This run uses the IHP SG13G2 PDK with a modified .lib file. The gates' delay, capacitance and power values were changed, so the results differ from those of the original IHP SG13G2. The other PDK files (.lef, .gds, wire RC) are unchanged.

**src/rtl/traffic_phase_scheduler_if.sv**
```systemverilog
// traffic_phase_scheduler_if: timebase, demand inputs and light-head outputs of the phase scheduler.
// Carries ped_req/walk only when PED_WALK_EN is defined.
interface traffic_phase_scheduler_if;
   logic       tick;
   logic       ns_req;
   logic       ew_req;
   logic [2:0] ns_lights;
   logic [2:0] ew_lights;
   logic [2:0] phase;
`ifdef PED_WALK_EN
   logic       ped_req;
   logic       walk;
   modport master (output tick, ns_req, ew_req, ped_req, input ns_lights, ew_lights, phase, walk);
   modport slave  (input tick, ns_req, ew_req, ped_req, output ns_lights, ew_lights, phase, walk);
`else
   modport master (output tick, ns_req, ew_req, input ns_lights, ew_lights, phase);
   modport slave  (input tick, ns_req, ew_req, output ns_lights, ew_lights, phase);
`endif
endinterface

```
**src/rtl/traffic_phase_scheduler.sv**
```systemverilog
// traffic_phase_scheduler: Moore sequencer for an NS/EW intersection with tick-based dwells,
// sticky demand latches and all-red clearance; PED_WALK_EN adds a pedestrian walk phase after AR2.
module traffic_phase_scheduler #(
   parameter int GREEN_CYC  = 8,
   parameter int YELLOW_CYC = 2,
   parameter int ALLRED_CYC = 1,
   parameter int WALK_CYC   = 4,
   parameter int CNT_W      = 8
) (
   input logic clk,
   input logic reset,
   traffic_phase_scheduler_if.slave bus
);
   localparam logic [2:0] RED = 3'b100, GRN = 3'b101, YEL = 3'b001;
   typedef enum logic [2:0] {NS_G = 3'd0, NS_Y = 3'd1, AR1 = 3'd2, EW_G = 3'd3,
                             EW_Y = 3'd4, AR2 = 3'd5, WALK = 3'd6} state_t;
   state_t           state_q, state_d;
   logic [CNT_W-1:0] timer_q, timer_d, dur;
   logic             ns_pend_q, ns_pend_d, ew_pend_q, ew_pend_d, expire;
`ifdef PED_WALK_EN
   logic             ped_pend_q, ped_pend_d;
`endif
   always_comb begin
      case (state_q)
         NS_G, EW_G: dur = CNT_W'(GREEN_CYC);
         NS_Y, EW_Y: dur = CNT_W'(YELLOW_CYC);
         WALK:       dur = CNT_W'(WALK_CYC);
         default:    dur = CNT_W'(ALLRED_CYC);
      endcase
      expire  = bus.tick && (timer_q == dur - 1'b1);
      state_d = state_q;
      case (state_q)
         NS_G: if (expire && ew_pend_q) state_d = NS_Y;
         NS_Y: if (expire) state_d = AR1;
         AR1:  if (expire) state_d = EW_G;
         EW_G: if (expire && ns_pend_q) state_d = EW_Y;
         EW_Y: if (expire) state_d = AR2;
`ifdef PED_WALK_EN
         AR2:  if (expire) state_d = ped_pend_q ? WALK : NS_G;
         WALK: if (expire) state_d = NS_G;
`else
         AR2:  if (expire) state_d = NS_G;
`endif
         default: state_d = AR2;
      endcase
      // Expiry restarts the dwell even when the green is extended in place.
      timer_d   = (expire || state_d != state_q) ? '0 : timer_q + CNT_W'(bus.tick);
      ns_pend_d = (ns_pend_q | bus.ns_req) & ~(state_d == NS_G && state_q != NS_G);
      ew_pend_d = (ew_pend_q | bus.ew_req) & ~(state_d == EW_G && state_q != EW_G);
`ifdef PED_WALK_EN
      ped_pend_d = (ped_pend_q | bus.ped_req) & ~(state_d == WALK && state_q != WALK);
`endif
   end
   always_ff @(posedge clk or posedge reset) begin
      if (reset) begin
         state_q    <= AR2;
         timer_q    <= '0;
         ns_pend_q  <= 1'b0;
         ew_pend_q  <= 1'b0;
`ifdef PED_WALK_EN
         ped_pend_q <= 1'b0;
`endif
      end else begin
         state_q    <= state_d;
         timer_q    <= timer_d;
         ns_pend_q  <= ns_pend_d;
         ew_pend_q  <= ew_pend_d;
`ifdef PED_WALK_EN
         ped_pend_q <= ped_pend_d;
`endif
      end
   end
   assign bus.ns_lights = state_q == NS_G ? GRN : state_q == NS_Y ? YEL : RED;
   assign bus.ew_lights = state_q == EW_G ? GRN : state_q == EW_Y ? YEL : RED;
   assign bus.phase     = state_q;
`ifdef PED_WALK_EN
   assign bus.walk      = state_q == WALK;
`endif
endmodule

```
**src/flat_wrapper.sv**
```systemverilog
// flat-port wrapper written by rule: the top's interface ports become plain ports
module traffic_phase_scheduler_flat 
#(
   parameter int GREEN_CYC  = 8,
   parameter int YELLOW_CYC = 2,
   parameter int ALLRED_CYC = 1,
   parameter int WALK_CYC   = 4,
   parameter int CNT_W      = 8
)
  (clk, reset, bus_tick, bus_ns_req, bus_ew_req, bus_ns_lights, bus_ew_lights, bus_phase);
  traffic_phase_scheduler_if bus_i ();
  input logic clk;
  input logic reset;
  input wire logic [$bits(bus_i.tick)-1:0] bus_tick;
  input wire logic [$bits(bus_i.ns_req)-1:0] bus_ns_req;
  input wire logic [$bits(bus_i.ew_req)-1:0] bus_ew_req;
  output wire logic [$bits(bus_i.ns_lights)-1:0] bus_ns_lights;
  output wire logic [$bits(bus_i.ew_lights)-1:0] bus_ew_lights;
  output wire logic [$bits(bus_i.phase)-1:0] bus_phase;
  assign bus_i.tick = bus_tick;
  assign bus_i.ns_req = bus_ns_req;
  assign bus_i.ew_req = bus_ew_req;
  assign bus_ns_lights = bus_i.ns_lights;
  assign bus_ew_lights = bus_i.ew_lights;
  assign bus_phase = bus_i.phase;
  traffic_phase_scheduler #(.GREEN_CYC(GREEN_CYC), .YELLOW_CYC(YELLOW_CYC), .ALLRED_CYC(ALLRED_CYC), .WALK_CYC(WALK_CYC), .CNT_W(CNT_W)) u_core (.clk(clk), .reset(reset), .bus(bus_i));
endmodule
```
**config.mk**
```make
export PLATFORM = ihp-sg13g2
export DESIGN_NAME = traffic_phase_scheduler_flat
export DESIGN_NICKNAME = d
export VERILOG_FILES = /design/src/rtl/traffic_phase_scheduler_if.sv /design/src/rtl/traffic_phase_scheduler.sv /design/src/flat_wrapper.sv
export SDC_FILE = /design/constraint.sdc
export NUM_CORES = 1
export LEC_CHECK = 0
export BUFFER_PORTS_ARGS = -buffer_cell sg13g2_buf_2
export CORE_MARGIN = 18
export CORE_UTILIZATION = 35
export DETAILED_ROUTE_END_ITERATION = 8
export GPL_ROUTABILITY_DRIVEN = 1
export GPL_TIMING_DRIVEN = 0
export LIB_FILES = /design/modified/sg13g2_stdcell_typ_1p20V_25C.lib
export PLACE_DENSITY = 0.62
export SYNTH_ARGS = -nofsm -noshare
export SYNTH_HDL_FRONTEND = slang
export SYNTH_SLANG_ARGS = --single-unit
```
**constraint.sdc**
```tcl
create_clock -name clk -period 3.98 [get_ports clk]
set_clock_uncertainty 0.1 [all_clocks]
set_input_delay 0 -clock clk [delete_from_list [all_inputs] [get_ports clk]]
set_output_delay 0 -clock clk [all_outputs]
set_load 0.02 [all_outputs]
```
**ihp-sg13g2_excerpts/config.mk**
```make
# Excerpt of ihp-sg13g2/config.mk
# A value set with ?= is a default, which the design's own settings replace.
export DONT_USE_CELLS += \
sg13g2_lgcp_1 \
sg13g2_sighold \
sg13g2_slgcp_1 \
sg13g2_dfrbp_2
export IO_PLACER_V ?= Metal2
export IO_PLACER_H ?= Metal3
export CORE_MARGIN ?= 17.5
export PLACE_DENSITY ?= 0.65
export MIN_ROUTING_LAYER    ?= Metal2
export MAX_ROUTING_LAYER    ?= Metal5
```
**ihp-sg13g2_excerpts/tech.lef**
```lef
# Excerpt of ihp-sg13g2/lef/sg13g2_tech.lef
LAYER Metal1
  TYPE ROUTING ;
  DIRECTION HORIZONTAL ;
  PITCH 0.42 ;
  WIDTH 0.16 ;
END Metal1
LAYER Metal2
  TYPE ROUTING ;
  DIRECTION VERTICAL ;
  PITCH 0.48 ;
  WIDTH 0.20 ;
END Metal2
LAYER Metal3
  TYPE ROUTING ;
  DIRECTION HORIZONTAL ;
  PITCH 0.42 ;
  WIDTH 0.20 ;
END Metal3
LAYER Metal4
  TYPE ROUTING ;
  DIRECTION VERTICAL ;
  PITCH 0.48 ;
  WIDTH 0.20 ;
END Metal4
LAYER Metal5
  TYPE ROUTING ;
  DIRECTION HORIZONTAL ;
  PITCH 0.42 ;
  WIDTH 0.20 ;
END Metal5
# Excerpt of ihp-sg13g2/lef/sg13g2_stdcell.lef
SITE CoreSite
  CLASS CORE ;
  SIZE 0.48 BY 3.78 ;
END CoreSite
```
**ihp-sg13g2_excerpts/setRC.tcl**
```tcl
# Excerpt of ihp-sg13g2/setRC.tcl
# Resistance in kohm and capacitance in pF, per um of wire. Final timing uses extracted values instead.
set_layer_rc -layer Metal2 -resistance 2.53519E-03 -capacitance 1.69121E-04
set_layer_rc -layer Metal3 -resistance 1.54329E-03 -capacitance 1.82832E-04
set_layer_rc -layer Metal4 -resistance 6.31424E-04 -capacitance 1.66454E-04
set_layer_rc -layer Metal5 -resistance 6.84051E-04 -capacitance 8.57431E-05
set_wire_rc -signal -resistance 2.07259E-03 -capacitance 1.73072E-04
set_wire_rc -clock -resistance 2.48603E-03 -capacitance 1.44812E-04
```
**ihp-sg13g2_excerpts/modified/cells.lib**
```liberty
/* Modified .lib (not the original IHP SG13G2 values) */
/* Excerpt of the modified library that the flow read. It holds, for a selection of cell families,
   the type with the most total area after synthesis of run 1. Some cells of the worst setup path
   after layout of run 1 are included. Some of that path's arcs have their delay table, with only
   the index points near the path's slews and loads. Where several tables fit an arc's edges, the
   slowest sets its delay; tables that set no delay on this path are left out. The other tables are
   samples, cut to their first index points. Everything else is left out. */
/* /design/modified/sg13g2_stdcell_typ_1p20V_25C.lib (modified) */
library (sg13g2_stdcell_typ_1p20V_25C) {
  delay_model : table_lookup;
  capacitive_load_unit (1,pf);
  leakage_power_unit : "1pW";
  time_unit : "1ns";
  voltage_unit : "1V";
  nom_voltage : 1.2;
  power_lut_template (POWER_7x7ds1) {
    variable_1 : input_transition_time;
    variable_2 : total_output_net_capacitance;
  }
  lu_table_template (TIMING_DELAY_7x7ds1) {
    variable_1 : input_net_transition;
    variable_2 : total_output_net_capacitance;
  }
  power_lut_template (passive_POWER_7x1ds1) {
    variable_1 : input_transition_time;
  }
  cell (sg13g2_a21o_1) {
    area : 12.7008;
    pin (X) {
      direction : "output";
      function : "((A1*A2)+B1)";
      timing () {
        related_pin : "B1";
        timing_sense : positive_unate;
        timing_type : combinational;
        when : "(A1 * !A2)";
        cell_fall (TIMING_DELAY_7x7ds1) {
          index_1 ("0.0186, 0.0966");
          index_2 ("0.001, 0.0234, 0.039");
          values ( \
            "0.143323, 0.246057, 0.303215", \
            "0.194855, 0.298181, 0.355844" \
          );
        }
      }
    }
    pin (A1) {
      direction : "input";
      capacitance : 0.00372308;
    }
    pin (A2) {
      direction : "input";
      capacitance : 0.00384606;
    }
    pin (B1) {
      direction : "input";
      capacitance : 0.00360533;
    }
  }
  cell (sg13g2_a21oi_1) {
    area : 9.072;
    cell_leakage_power : 141.951;
    pin (Y) {
      direction : "output";
      function : "!((A1*A2)+B1)";
    }
    pin (A1) {
      direction : "input";
      capacitance : 0.00412907;
    }
    pin (A2) {
      direction : "input";
      capacitance : 0.0041778;
    }
    pin (B1) {
      direction : "input";
      capacitance : 0.00394326;
    }
  }
  cell (sg13g2_and2_1) {
    area : 9.072;
    cell_leakage_power : 272.468;
    pin (X) {
      direction : "output";
      function : "(A*B)";
      timing () {
        related_pin : "B";
        timing_sense : positive_unate;
        timing_type : combinational;
        cell_rise (TIMING_DELAY_7x7ds1) {
          index_1 ("0.174, 0.3294");
          index_2 ("0.001, 0.0234, 0.039");
          values ( \
            "0.13146, 0.207248, 0.254011", \
            "0.163992, 0.242481, 0.28916" \
          );
        }
      }
    }
    pin (A) {
      direction : "input";
      capacitance : 0.00378841;
    }
    pin (B) {
      direction : "input";
      capacitance : 0.00377882;
    }
  }
  cell (sg13g2_buf_2) {
    area : 9.072;
    cell_leakage_power : 315.888;
    pin (X) {
      direction : "output";
      function : "A";
      timing () {
        related_pin : "A";
        timing_sense : positive_unate;
        timing_type : combinational;
        cell_rise (TIMING_DELAY_7x7ds1) {
          index_1 ("0.0966, 0.174");
          index_2 ("0.001, 0.0468, 0.078");
          values ( \
            "0.113145, 0.199315, 0.252212", \
            "0.142457, 0.230419, 0.283398" \
          );
        }
      }
    }
    pin (A) {
      direction : "input";
      capacitance : 0.00288119;
    }
  }
  cell (sg13g2_dfrbpq_1) {
    area : 48.9888;
    cell_leakage_power : 689.197;
    pin (Q) {
      direction : "output";
      function : "IQ";
      timing () {
        related_pin : "CLK";
        timing_sense : non_unate;
        timing_type : rising_edge;
        cell_rise (TIMING_DELAY_7x7ds1) {
          index_1 ("0.0186, 0.0966");
          index_2 ("0.001, 0.0234");
          values ( \
            "0.287614, 0.407663", \
            "0.356745, 0.477852" \
          );
        }
      }
    }
    pin (CLK) {
      direction : "input";
      capacitance : 0.00279738;
      internal_power () {
        rise_power (passive_POWER_7x1ds1) {
          index_1 ("0.0186, 0.0966");
          values ( \
            "0.0159074, 0.0153511" \
          );
        }
      }
    }
    pin (D) {
      direction : "input";
      capacitance : 0.00143382;
    }
    pin (RESET_B) {
      direction : "input";
      capacitance : 0.00513753;
    }
    ff (IQ,IQN) {
      clear : "RESET_B'";
      clocked_on : "CLK";
      next_state : "D";
    }
  }
  cell (sg13g2_inv_1) {
    area : 5.4432;
    cell_leakage_power : 103.955;
    pin (Y) {
      direction : "output";
      function : "!(A)";
      timing () {
        related_pin : "A";
        timing_sense : negative_unate;
        timing_type : combinational;
        cell_rise (TIMING_DELAY_7x7ds1) {
          index_1 ("0.0186, 0.0966");
          index_2 ("0.001, 0.0234");
          values ( \
            "0.0250889, 0.103574", \
            "0.0485967, 0.155402" \
          );
        }
      }
    }
    pin (A) {
      direction : "input";
      capacitance : 0.00289612;
    }
  }
  cell (sg13g2_mux2_1) {
    area : 18.144;
    cell_leakage_power : 418.776;
    pin (X) {
      direction : "output";
      function : "(!S*A0)+(S*A1)";
      timing () {
        related_pin : "S";
        timing_sense : negative_unate;
        timing_type : combinational;
        when : "(A0 * !A1)";
        cell_fall (TIMING_DELAY_7x7ds1) {
          index_1 ("0.174, 0.3294");
          index_2 ("0.001, 0.0234");
          values ( \
            "0.193266, 0.259153", \
            "0.223782, 0.289763" \
          );
        }
      }
    }
    pin (A0) {
      direction : "input";
      capacitance : 0.00364252;
    }
    pin (A1) {
      direction : "input";
      capacitance : 0.00377884;
    }
    pin (S) {
      direction : "input";
      capacitance : 0.00661591;
    }
  }
  cell (sg13g2_nand2_1) {
    area : 7.2576;
    cell_leakage_power : 106.432;
    pin (Y) {
      direction : "output";
      function : "!(A*B)";
      timing () {
        related_pin : "A";
        timing_sense : negative_unate;
        timing_type : combinational;
        cell_rise (TIMING_DELAY_7x7ds1) {
          index_1 ("0.0186, 0.0966, 0.174");
          index_2 ("0.001, 0.0234, 0.039");
          values ( \
            "0.0345314, 0.132028, 0.197746", \
            "0.0664325, 0.19686, 0.264922", \
            "0.0823525, 0.248228, 0.32442" \
          );
        }
      }
    }
    pin (A) {
      direction : "input";
      capacitance : 0.00415574;
    }
    pin (B) {
      direction : "input";
      capacitance : 0.00428849;
    }
  }
  cell (sg13g2_nor2_1) {
    area : 7.2576;
    cell_leakage_power : 175.798;
    pin (Y) {
      direction : "output";
      function : "!(A+B)";
      internal_power () {
        related_pin : "B";
        rise_power (POWER_7x7ds1) {
          index_1 ("0.0186, 0.0966");
          index_2 ("0.001, 0.0234");
          values ( \
            "0.00178203, 0.00211535", \
            "0.00171549, 0.00191327" \
          );
        }
      }
    }
    pin (A) {
      direction : "input";
      capacitance : 0.00428736;
    }
    pin (B) {
      direction : "input";
      capacitance : 0.00411587;
    }
  }
  cell (sg13g2_nor3_1) {
    area : 9.072;
    pin (Y) {
      direction : "output";
      function : "!(A+B+C)";
      timing () {
        related_pin : "C";
        timing_sense : negative_unate;
        timing_type : combinational;
        cell_rise (TIMING_DELAY_7x7ds1) {
          index_1 ("0.0186, 0.0966");
          index_2 ("0.001, 0.0234, 0.039");
          values ( \
            "0.0599173, 0.278934, 0.427844", \
            "0.0871215, 0.310999, 0.460492" \
          );
        }
      }
    }
    pin (A) {
      direction : "input";
      capacitance : 0.00424548;
    }
    pin (B) {
      direction : "input";
      capacitance : 0.00426139;
    }
    pin (C) {
      direction : "input";
      capacitance : 0.00408725;
    }
  }
  cell (sg13g2_o21ai_1) {
    area : 9.072;
    cell_leakage_power : 322.932;
    pin (Y) {
      direction : "output";
      function : "!((A1+A2)*B1)";
      timing () {
        related_pin : "A1";
        timing_sense : negative_unate;
        timing_type : combinational;
        cell_rise (TIMING_DELAY_7x7ds1) {
          index_1 ("0.0186, 0.0966");
          index_2 ("0.001, 0.0234");
          values ( \
            "0.0668415, 0.223627", \
            "0.0953483, 0.256032" \
          );
        }
      }
    }
    pin (A1) {
      direction : "input";
      capacitance : 0.00343898;
    }
    pin (A2) {
      direction : "input";
      capacitance : 0.00340741;
    }
    pin (B1) {
      direction : "input";
      capacitance : 0.00327382;
    }
  }
  cell (sg13g2_tielo) {
    area : 7.2576;
    cell_leakage_power : 82.7226;
    pin (L_LO) {
      direction : "output";
      function : "0";
    }
  }
  cell (sg13g2_xnor2_1) {
    area : 14.5152;
    cell_leakage_power : 344.738;
    pin (Y) {
      direction : "output";
      function : "!(A^B)";
      timing () {
        related_pin : "B";
        timing_sense : non_unate;
        timing_type : combinational;
        cell_fall (TIMING_DELAY_7x7ds1) {
          index_1 ("0.0186, 0.0966, 0.174");
          index_2 ("0.001, 0.0234");
          values ( \
            "0.0513147, 0.168568", \
            "0.0830626, 0.213487", \
            "0.102487, 0.251759" \
          );
        }
      }
      internal_power () {
        related_pin : "B";
        rise_power (POWER_7x7ds1) {
          index_1 ("0.0186, 0.0966, 0.174");
          index_2 ("0.001, 0.0234");
          values ( \
            "0.00978423, 0.00974357", \
            "0.00936949, 0.0095634", \
            "0.00937635, 0.00958054" \
          );
        }
      }
    }
    pin (A) {
      direction : "input";
      capacitance : 0.00697102;
    }
    pin (B) {
      direction : "input";
      capacitance : 0.0063095;
    }
  }
}
```
(results with the modified .lib)
Use of the excerpt's cells after synthesis of run 1
{ "synth_cell_usage": {"columns": ["lib_cell", "n", "area_um2"], "rows": [
  ["dfrbpq_1", 13, 636.9],
  ["nor2_1", 19, 137.9],
  ["xnor2_1", 7, 101.6],
  ["a21oi_1", 6, 54.4],
  ["mux2_1", 3, 54.4],
  ["nand2_1", 7, 50.8],
  ["and2_1", 4, 36.3],
  ["o21ai_1", 4, 36.3],
  ["a21o_1", 2, 25.4],
  ["inv_1", 4, 21.8],
  ["buf_2", 2, 18.1],
  ["nor3_1", 1, 9.1],
  ["tielo", 1, 7.3],
  ["other types (11)", 22, 250.3],
  ["all cells", 95, 1440.6]
]} }

Slew, load and delay along the final worst setup path of run 1
With extracted wires. A load is pins plus wire; the timer also models wire resistance, so a delay can differ from the table's value at that load.
{ "layout_launch": {"path_kind": "register to register", "launch_clock_arrival_ns": 0.2141} }
{ "layout_arcs": {"columns": ["lib_cell", "pins", "edges", "input_wire_delay_ns", "in_slew_ns", "output_load_pF", "arc_delay_ns", "t_out_ns"], "rows": [
  ["dfrbpq_1", "CLK to Q", "rise to rise", 0.0000, 0.0914, 0.0214, 0.4621, 0.6762],
  ["buf_2", "A to X", "rise to rise", 0.0002, 0.1731, 0.0160, 0.1708, 0.8473],
  ["buf_1", "A to X", "rise to rise", 0.0001, 0.0581, 0.0445, 0.2311, 1.0785],
  ["and2_1", "B to X", "rise to rise", 0.0004, 0.2252, 0.0206, 0.2090, 1.2878],
  ["mux2_1", "A0 to X", "rise to rise", 0.0002, 0.1028, 0.0081, 0.1367, 1.4247],
  ["xnor2_1", "B to Y", "rise to fall", 0.0001, 0.0508, 0.0046, 0.0838, 1.5086],
  ["nor3_1", "C to Y", "fall to rise", 0.0000, 0.0767, 0.0175, 0.2442, 1.7528],
  ["mux2_1", "S to X", "rise to fall", 0.0002, 0.2999, 0.0042, 0.2276, 1.9806],
  ["a21o_1", "B1 to X", "fall to fall", 0.0000, 0.0393, 0.0043, 0.1724, 2.1530]
]} }
{ "layout_path_end": {"arrival_ns": 2.1530, "t_required_ns": 3.9012, "setup_slack_ns": 1.7482} }

(results with the modified .lib)
==> out/results.ini, run 1 <==
[floorplanning]
coreArea_mm2=0.00386
die_y_extent_um=100
top_level_ports=14
initial_core_util=0.373
die_area_mm2=0.0100
tapCellCount=0
fp.dieW_um=100
floorplan.rows=16

[clock_network]
number_of_buffers_inserted_during_clock_tree_synthesis=3
clock-root-buffer=buf_2
clkSlewWorstSetupHoldPaths_ns=0.09
worst_skew_pair.late_latency_ns=0.21
clock_path_buffers=2
clkSinkCount=13
cts_max_level=1
post-cts-setup-buffer-count=0
tritoncts=built

[pwr]
p_leak_nw=214
share_seq_of_total_power=0.558
power_frac_clock=0.069
total_switching_power_w=0.000194
share_comb_of_total_power=0.374
net_switching_fraction_of_the_power=0.299
p_int_w=0.000456
power_density_mw_per_mm2=390
worst_ir_drop_vdd_v=0.00182

[grt]
groute.usage.overall=0.0362
gr-total-overflow=0
antenna_violations_before_repair=0
grt_first_pass_wirelength_um=3960
grt_start_max_net_pins=9
first_global_vias=662

[routing]
routed_via_density=5.61
detail_route.iter0.violations=54
final_antenna_net_count=0
drt_drc_violations_left=0
drtPass1Iterations=4
route.final.wire_length_um=2380
routedWlPerCell_um=20.0
via_count=668

[sta]
maxSlewViolCount=0
final_setup_fails=0
final_hold_viol_count=0
worstMarginPinSlew_ns=0.550
max_clk_rate_ghz=0.448
fanout_violations=0
final.setup.tns_ns=0
grt_setup_unrepaired=false
final.period_utilization=0.561
post-route-min-period_ns=2.23
holdWs_ns=0.254
max-slew-margin-rel=0.781

[worst_setup_path]
cpMostUsedCell=mux2_1
criticalPathCategory=flip-flop to flip-flop
critical_path.max_stage_delay_ns=0.46
worstPathArrival_ns=2.15
critPathCaptureType=flip-flop
timing.reg2reg.worst_path_depth=8
worstSetupStartpointType=flip-flop
crit_slowest_cell=dfrbpq_1
maximum_net_fanout_on_the_critical_path=8
series_of_cell_instances_along_the_critical_path=buf_2 -> buf_1 -> and2_1 -> mux2_1 -> xnor2_1 -> nor3_1 -> mux2_1 -> a21o_1
cp.required_ns=3.90

[status]
outcome=completed

[place]
finalWeightedCongestion=0.454
hpwl_um=1890
io_buffer_count=11

[min_path]
hp-class=primary input to asynchronous set/reset pin

[flow_run]
max-cap-violations=0

[final_layout]
final_net_count=125
n_antenna_cell=0
layout-drive-gt1-share=0.151
syn_to_final_growth_pct=15.6

[synthesis]
synth-seq-cells=13
yosysWarningCount=1
ys_types=24
synth.avg_cell_area_um2=15.2
mappedNetlistArea_mm2=0.00144
netlist_instances=95
part_of_the_yosys_area_used_for_sequential_elements=0.442

==> power groups by stage <==
stage                      clock, W  sequential [W]  combinational, W
after floorplan                   0        0.000363          0.000185
after global placement            0        0.000369          0.000231
final                     0.0000447        0.000362          0.000243
after global routing      0.0000524        0.000367          0.000266
after CTS                 0.0000478        0.000363          0.000243
after detailed placement          0        0.000370          0.000240
==> worst max-delay path, delay by kind of cell, from the launching register on <==
| family | cells | cell delay, ns |
|---|---|---|
| AO/OA/AOI/OAI | 1 | 0.17 |
| XOR/XNOR | 1 | 0.08 |
| buffers and inverters | 2 | 0.40 |
| flip-flops | 1 | 0.46 |
| multiplexers | 2 | 0.37 |
| AND/OR/NAND/NOR | 2 | 0.45 |
==> worst paths after layout <==
| check | startpoint | to | slack [ns] |
|---|---|---|---|
| max in group asynchronous | reset | u_core.timer_q[3] | 3.35 |
| max | u_core.bus.phase[0] | u_core.bus.phase[0] | 1.75 |
| min in group clk | bus_ew_req | u_core.ew_pend_q | 0.40 |
| max reg2reg | u_core.bus.phase[0] | u_core.bus.phase[0] | 1.75 |
| min reg2reg | u_core.ew_pend_q | u_core.ew_pend_q | 0.49 |
| min | reset | u_core.bus.phase[2] | 0.25 |
==> kinds of logic (layout without fill, tap and decap cells) <==
logic type,count (synthesis),count (layout),synth area share
buffers and inverters,10,33,0.0529
DFF,13,13,0.442
muxes,3,3,0.0378
xor gates and xnor gates,12,12,0.121
AOI/OAI and AO/OA,14,14,0.0982
and+or+nand+nor,42,42,0.243
other,1,2,0.00504
==> synth_stat cells <==
cell type	instances	area share
nor2_1	19	0.096
dfrbpq_1	13	0.44
nand2_1	7	0.035
xnor2_1	7	0.071
a21oi_1	6	0.038
xor2_1	5	0.050
and2_1	4	0.025
inv_1	4	0.015
o21ai_1	4	0.025
mux2_1	3	0.038
nor2b_1	3	0.019
nor4_1	3	0.023
a21o_1	2	0.018
buf_1	2	0.010
buf_2	2	0.013
nand3_1	2	0.013
nand3b_1	2	0.018
a221oi_1	1	0.010
a22oi_1	1	0.0075
and3_1	1	0.0088
buf_4	1	0.010
inv_2	1	0.0050
nor3_1	1	0.0063
tielo	1	0.0050
==> layout by cell type (no fill, tap or decap), drive strengths merged, types with 3 or more instances in the layout <==
cell type    instances
buf                 24
nor2                19
dfrbpq              13
nand2                7
xnor2                7
a21oi                6
inv                  6
xor2                 5
and2                 4
o21ai                4
nor2b                3
mux2                 3
nor4                 3
dlygate4sd3          3
==> state kept, by name, summed over array words and instances (netlist names) <==
register and flops:
u_core.timer_q 8, u_core.ns_pend_q 1, u_core.ew_pend_q 1, u_core.bus.phase 3
==> per-layer routing <==
layer	track usage	vias up	routed length, µm	part of all wire
Metal5	0	-	0	0
Metal4	0.00398	0	107	0.045
Metal3	0.0595	25	1040	0.44
Metal2	0.0846	276	1240	0.52
Metal1	-	367	-	-
==> what timing repair did <==
item | CTS | global route
setup endpoints to repair | 0 | 0
hold buffers | 3 | 0
hold endpoints to repair | 3 | 0
resized for setup | 0 | 0
==> final cells by class <==
type | instances | area, µm²
clock buffer | 3 | 27.2
timing repair buffer | 19 | 185
buffer | 5 | 47.2
fill | 236 | 2200
tie | 2 | 14.5
clock inverter | 1 | 5.44
multi-input combinational | 71 | 720
inverter | 5 | 29.0
sequential | 13 | 637
==> per-stage QoR <==
step | total power [W] | cell area [µm²] | util | setup slack (ns) | std cells
6_report | 0.000650 | 1670 | 0.431 | 1.75 | 119
5_1_grt | 0.000685 | 1670 | 0.431 | 1.62 | 119
3_3_place_gp | 0.000600 | 1550 | 0.401 | 1.85 | 107
2_1_floorplan | 0.000548 | 1450 | - | 1.90 | 96
4_1_cts | 0.000653 | 1670 | 0.431 | 1.75 | 119
3_5_place_dp | 0.000609 | 1580 | 0.410 | 1.80 | 112
No activity file was read; power rests on OpenSTA's default activity.
==> inputs of run 2 (changes only) <==
--- a/config.mk
+++ b/config.mk
@@ -12,7 +12,7 @@
 export GPL_ROUTABILITY_DRIVEN = 1
 export GPL_TIMING_DRIVEN = 0
 export LIB_FILES = /design/modified/sg13g2_stdcell_typ_1p20V_25C.lib
-export PLACE_DENSITY = 0.62
+export PLACE_DENSITY = 0.64
 export SYNTH_ARGS = -nofsm -noshare
 export SYNTH_HDL_FRONTEND = slang
 export SYNTH_SLANG_ARGS = --single-unit
==> constraint.sdc (replaced) <==
create_clock -name clk -period 2 [get_ports clk]
set_clock_uncertainty 0.1 [all_clocks]
set_input_delay 0 -clock clk [delete_from_list [all_inputs] [get_ports clk]]
set_output_delay 0 -clock clk [all_outputs]
set_load 0.02 [all_outputs]
(results with the modified .lib)
==> out/results.ini, run 2 (synthesis results as in run 1) <==
[status]
outcome=completed

[grt]
grt_start_max_net_pins=9  ; unchanged
gr-max-usage-layer=Metal2
gr-total-overflow=0  ; unchanged
groute.usage.overall=0.0397  ; +0.00355
metal4_usage=0  ; -0.00398
first_global_vias=729  ; +10%
groute.layer.metal3.usage=0.0588  ; -0.000754
antenna_violations_before_repair=0  ; unchanged
grt_first_pass_wirelength_um=4370  ; +10%
global_route.usage.metal2=0.106  ; +0.0214

[routing]
detail_route.iter0.violations=63  ; +17%
routedWlPerCell_um=20.2  ; +0.90%
drt_drc_violations_left=0  ; unchanged
routed_via_density=5.81  ; +3.5%
final_antenna_net_count=0  ; unchanged
drtPass1Iterations=4  ; unchanged
via_count=784  ; +17%
route.final.wire_length_um=2730  ; +14%

[final_layout]
final_net_count=141  ; +13%
final_area_mm2=0.00192  ; +15%
register_ranked_first_by_flip_flop_count=u_core.timer_q
postLayoutCoreUtil=0.498  ; +0.0667
most_common_cell_after_layout_fill_and_taps_aside=buf_2
layout-drive-gt1-share=0.296  ; +0.145
syn_to_final_growth_pct=33.5
largest_register_ff_count=8  ; unchanged
layout_common_cells=buf_2, nor2_1, buf_1
n_antenna_cell=0  ; unchanged

[worst_setup_path]
rrSetupSlack_ns=0.03  ; -1.72 ns
worstSetupStartpointType=flip-flop
critPathTopFamily=flip-flops
cp.buffers_inverters=2  ; unchanged
cp.required_ns=1.92  ; -1.98 ns
timing.reg2reg.worst_path_depth=8  ; unchanged
worstReg2RegStart=u_core.bus.phase[0]
critPathCaptureType=flip-flop
worst_r2r_endpoint=u_core.bus.phase[0]
series_of_cell_instances_along_the_critical_path=nor2b_2 -> mux2_1 -> a221oi_1 -> buf_2 -> buf_2 -> nor3_2 -> mux2_1 -> a21o_1
maximum_net_fanout_on_the_critical_path=4  ; -4
critical_path.max_stage_delay_ns=0.47  ; about the same
criticalPathCategory=flip-flop to flip-flop
crit_slowest_cell=dfrbpq_2
worstPathArrival_ns=1.89  ; -0.26 ns

[clock_network]
number_of_buffers_inserted_during_clock_tree_synthesis=3  ; unchanged
worst_skew_pair.late_latency_ns=0.22  ; about the same
clock_path_buffers=2  ; unchanged
clkSlewWorstSetupHoldPaths_ns=0.09  ; about the same
clkSinkCount=13  ; unchanged
tritoncts=built
clock-root-buffer=buf_2
cts_max_level=1  ; unchanged

[place]
finalWeightedCongestion=0.454  ; about the same
placedInstanceArea_mm2=0.00159  ; +0.23%
io_buffer_count=11  ; unchanged
hpwl_um=1850  ; -2.2%

[pwr]
post-layout-total-power_w=0.00153  ; +130%
power_density_mw_per_mm2=793  ; +100%
p_leak_nw=194  ; -9.4%
worst_ir_drop_vdd_v=0.00327  ; +80%

[floorplanning]
fp.dieW_um=100  ; unchanged
coreArea_mm2=0.00386  ; unchanged
die_area_mm2=0.0100  ; unchanged
top_level_ports=14  ; unchanged
floorplan.rows=16  ; unchanged
tapCellCount=0  ; unchanged
initial_core_util=0.373  ; unchanged
die_y_extent_um=100  ; unchanged

[sta]
final.period_utilization=0.986  ; +0.425
worstMarginPinSlew_ns=0.317  ; -0.232 ns
max-slew-margin-rel=0.874  ; +0.0927
final_setup_fails=0  ; unchanged
post-route-min-period_ns=1.97  ; -0.260 ns
final_hold_viol_count=0  ; unchanged
maxSlewViolCount=0  ; unchanged
grt_setup_unrepaired=true
fanout_violations=0  ; unchanged
max_clk_rate_ghz=0.507  ; +13%
final.setup.tns_ns=0  ; unchanged

[min_path]
hp-class=primary input to asynchronous set/reset pin

[flow_run]
max-cap-violations=0  ; unchanged

==> run 2: power breakdown <==
part | switching (W) | internal, W
Combinational | 0.000326 | 0.000359
Clock | 0.0000571 | 0.0000351
Sequential | 0.0000773 | 0.000672
Total | 0.000460 | 0.00107
==> run 2: metal layers <==
metal | vias to the layer above | wire length, µm
Metal2 | 352 | 1460
Metal3 | 29 | 1180
Metal1 | 403 | -
Metal4 | 0 | 91
Metal5 | - | 0
==> run 2: cell type report <==
cell class / instances / area (µm²)
Buffer: 5 / 70.8
Clock buffer: 3 / 27.2
Clock inverter: 1 / 5.44
Fill cell: 234 / 1940
Inverter: 5 / 29.0
Multi-Input combinational cell: 71 / 766
Sequential cell: 13 / 651
Tie cell: 2 / 14.5
Timing Repair Buffer: 35 / 359
==> run 2: timing repair <==
item	in CTS	in global routing
hold buffers	3	0
endpoints found under the setup margin	9	9
gates resized for setup	13	12
endpoints found under the hold margin	3	0
setup buffers	4	12
pin swaps	3	7
==> run 2: through the flow <==
step	std cells	worst slack [ns]	hold WS, ns
after floorplan	96	0.0176	0.0804
after global placement	107	-0.104	0.179
after detailed placement	112	-0.200	0.170
after CTS	123	0.00772	0.285
after global routing	135	-0.0667	0.304
final	135	0.0285	0.277
==> run 2: how the worst max path moves through the flow <==
stage / startpoint / endpoint / slack (ns) / cells past startpoint
after floorplan: u_core.bus.phase[1] / u_core.bus.phase[0] / 0.02 / 5
after global placement: u_core.timer_q[0] / u_core.bus.phase[0] / -0.10 / 6
after detailed placement: u_core.bus.phase[2] / u_core.bus.phase[0] / -0.20 / 7
after CTS: u_core.bus.phase[1] / u_core.timer_q[3] / 0.008 / 5
after global routing: u_core.bus.phase[0] / u_core.bus.phase[0] / -0.07 / 8
final: u_core.bus.phase[0] / u_core.bus.phase[0] / 0.03 / 8
==> run 2: worst min-delay path, stage by stage <==
cell	delay, ns
buf_2	0.07
inv_1	0.05
buf_1	0.21
==> inputs of run 3 (changes only) <==
--- a/config.mk
+++ b/config.mk
@@ -11,8 +11,10 @@
 export DETAILED_ROUTE_END_ITERATION = 8
 export GPL_ROUTABILITY_DRIVEN = 1
 export GPL_TIMING_DRIVEN = 0
+export HOLD_SLACK_MARGIN = 0.06
 export LIB_FILES = /design/modified/sg13g2_stdcell_typ_1p20V_25C.lib
-export PLACE_DENSITY = 0.64
+export PLACE_DENSITY = 0.65
+export RECOVER_POWER = 50
 export SYNTH_ARGS = -nofsm -noshare
 export SYNTH_HDL_FRONTEND = slang
 export SYNTH_SLANG_ARGS = --single-unit
(results with the modified .lib)
==> out/results.ini, run 3 (synthesis results as in run 1) <==
[status]
outcome=completed

[worst_setup_path]
criticalPathCategory=flip-flop to flip-flop
rrSetupSlack_ns=0.06  ; +0.03 ns
maximum_net_fanout_on_the_critical_path=8  ; +4
worstSetupStartpointType=flip-flop
worstPathArrival_ns=1.86  ; -0.03 ns
critPathCaptureType=flip-flop
cp.required_ns=1.92  ; about the same

[clock_network]
clkSinkCount=13  ; unchanged
number_of_buffers_inserted_during_clock_tree_synthesis=3  ; unchanged
worst_skew_pair.late_latency_ns=0.22  ; about the same
cts_max_level=1  ; unchanged
clock-root-buffer=buf_2
clkSlewWorstSetupHoldPaths_ns=0.09  ; about the same
tritoncts=built
clock_path_buffers=2  ; unchanged

[grt]
global_route.usage.metal2=0.0961  ; -0.00996
grt_first_pass_wirelength_um=4290  ; -1.8%
gr-max-usage-layer=Metal2
groute.layer.metal3.usage=0.0633  ; +0.00452
grt_start_max_net_pins=9  ; unchanged
metal4_usage=0  ; unchanged
antenna_violations_before_repair=0  ; unchanged
groute.usage.overall=0.0389  ; -0.000861
first_global_vias=750  ; +2.9%
gr-total-overflow=0  ; unchanged

[place]
post-place-cells=112  ; unchanged
hpwl_um=1900  ; +2.7%
io_buffer_count=11  ; unchanged
place_worst_setup_slack_ns=-0.180  ; +0.0199 ns
finalWeightedCongestion=0.455  ; +0.31%

[routing]
drtPass1Iterations=4  ; unchanged
routed_via_density=5.26  ; -9.5%
routedWlPerCell_um=19.2  ; -5.0%
drt_drc_violations_left=0  ; unchanged
detail_route.iter0.violations=55  ; -13%
final_antenna_net_count=0  ; unchanged
via_count=678  ; -14%
route.final.wire_length_um=2480  ; -9.2%

[pwr]
worst_ir_drop_vdd_v=0.00540  ; +65%
power_density_mw_per_mm2=771  ; -2.8%
p_leak_nw=198  ; +2.4%
post-layout-total-power_w=0.00139  ; -9.1%

[sta]
max_clk_rate_ghz=0.516  ; +1.7%
maxSlewViolCount=0  ; unchanged
final_setup_fails=0  ; unchanged
worstMarginPinSlew_ns=0.288  ; -0.0296 ns
fanout_violations=0  ; unchanged
setup_slack_ns=0.0614  ; +0.0329 ns
final_hold_viol_count=0  ; unchanged
grt_setup_unrepaired=true
final.period_utilization=0.969  ; -0.0165
post-route-min-period_ns=1.94  ; -0.0329 ns
max-slew-margin-rel=0.885  ; +0.0118
final.setup.tns_ns=0  ; unchanged

[final_layout]
final_net_count=135  ; -4.3%
multi_input_comb_area_um2=751  ; -1.9%
n_antenna_cell=0  ; unchanged
layout_common_cells=nor2_1, buf_2, buf_1
fin_cells=129  ; -4.4%
register_ranked_first_by_flip_flop_count=u_core.timer_q
syn_to_final_growth_pct=24.8
seqCellArea_um2=644  ; -1.1%
most_common_cell_after_layout_fill_and_taps_aside=nor2_1
layout-drive-gt1-share=0.240  ; -0.0560
largest_register_ff_count=8  ; unchanged
fillers=249  ; +6.4%

[flow_run]
max-cap-violations=0  ; unchanged

[floorplanning]
tapCellCount=0  ; unchanged
floorplan.rows=16  ; unchanged
coreArea_mm2=0.00386  ; unchanged
die_y_extent_um=100  ; unchanged
top_level_ports=14  ; unchanged
initial_core_util=0.373  ; unchanged
die_area_mm2=0.0100  ; unchanged
fp.dieW_um=100  ; unchanged

[min_path]
hp-class=primary input to asynchronous set/reset pin

-- run 3: changes by cell type in the layout (fill, tap and decap cells not counted), sizes merged --
cell	delta
buf	-6
-- run 3: worst paths after layout --
| check | startpoint | to | cells after the start |
|---|---|---|---|
| worst max-delay path | u_core.bus.phase[0] | u_core.bus.phase[0] | 8 |
| worst min-delay path | reset | u_core.bus.phase[2] | 3 |
| worst max register to register | u_core.bus.phase[0] | u_core.bus.phase[0] | 8 |
| worst min register to register | u_core.ew_pend_q | u_core.ew_pend_q | 2 |
| max in group asynchronous | reset | u_core.bus.phase[0] | 3 |
| min in group clk | bus_ns_req | u_core.ns_pend_q | 4 |
-- run 3: worst max-delay path: stages (launching register included) --
cell	delay (ns)
dfrbpq_2	0.42
buf_2	0.15
buf_4	0.17
and2_2	0.15
mux2_1	0.12
xnor2_1	0.11
nor3_2	0.17
mux2_1	0.19
a21o_1	0.17
-- run 3: metal layers --
layer	part of all wire	vias up	routed length (µm)
Metal5	0	-	0
Metal4	0.0012	0	3
Metal3	0.44	2	1080
Metal2	0.56	289	1390
Metal1	-	387	-
-- run 3: stage by stage --
step | instance area [µm²] | hold slack [ns] | utilization
2_1_floorplan | 1450 | 0.0804 | -
3_3_place_gp | 1550 | 0.172 | 0.402
3_5_place_dp | 1590 | 0.179 | 0.411
4_1_cts | 1720 | 0.278 | 0.445
5_1_grt | 1800 | 0.289 | 0.466
6_report | 1800 | 0.275 | 0.466
-- run 3: power breakdown --
group | total, W | switching [W] | internal, W
sequential | 0.000725 | 0.0000616 | 0.000663
combinational | 0.000571 | 0.000302 | 0.000269
clock | 0.0000909 | 0.0000556 | 0.0000351
total | 0.00139 | 0.000419 | 0.000967
-- run 3: what timing repair did --
action / CTS / global route
setup endpoints to repair: 9 / 8
hold endpoints to repair: 4 / 0
setup buffers: 2 / 8
hold buffers: 3 / 0
pin swaps: 2 / 4
gates resized for setup: 7 / 6
-- run 3: area by class of cell --
class                   count  area share
repair buffers             29       0.155
multi-input cells          71       0.418
tie cells                   2     0.00807
clock buffers               3      0.0151
flip-flops and latches     13       0.358
inverters                   5      0.0161
plain buffers               5      0.0262
clock inverters             1     0.00303
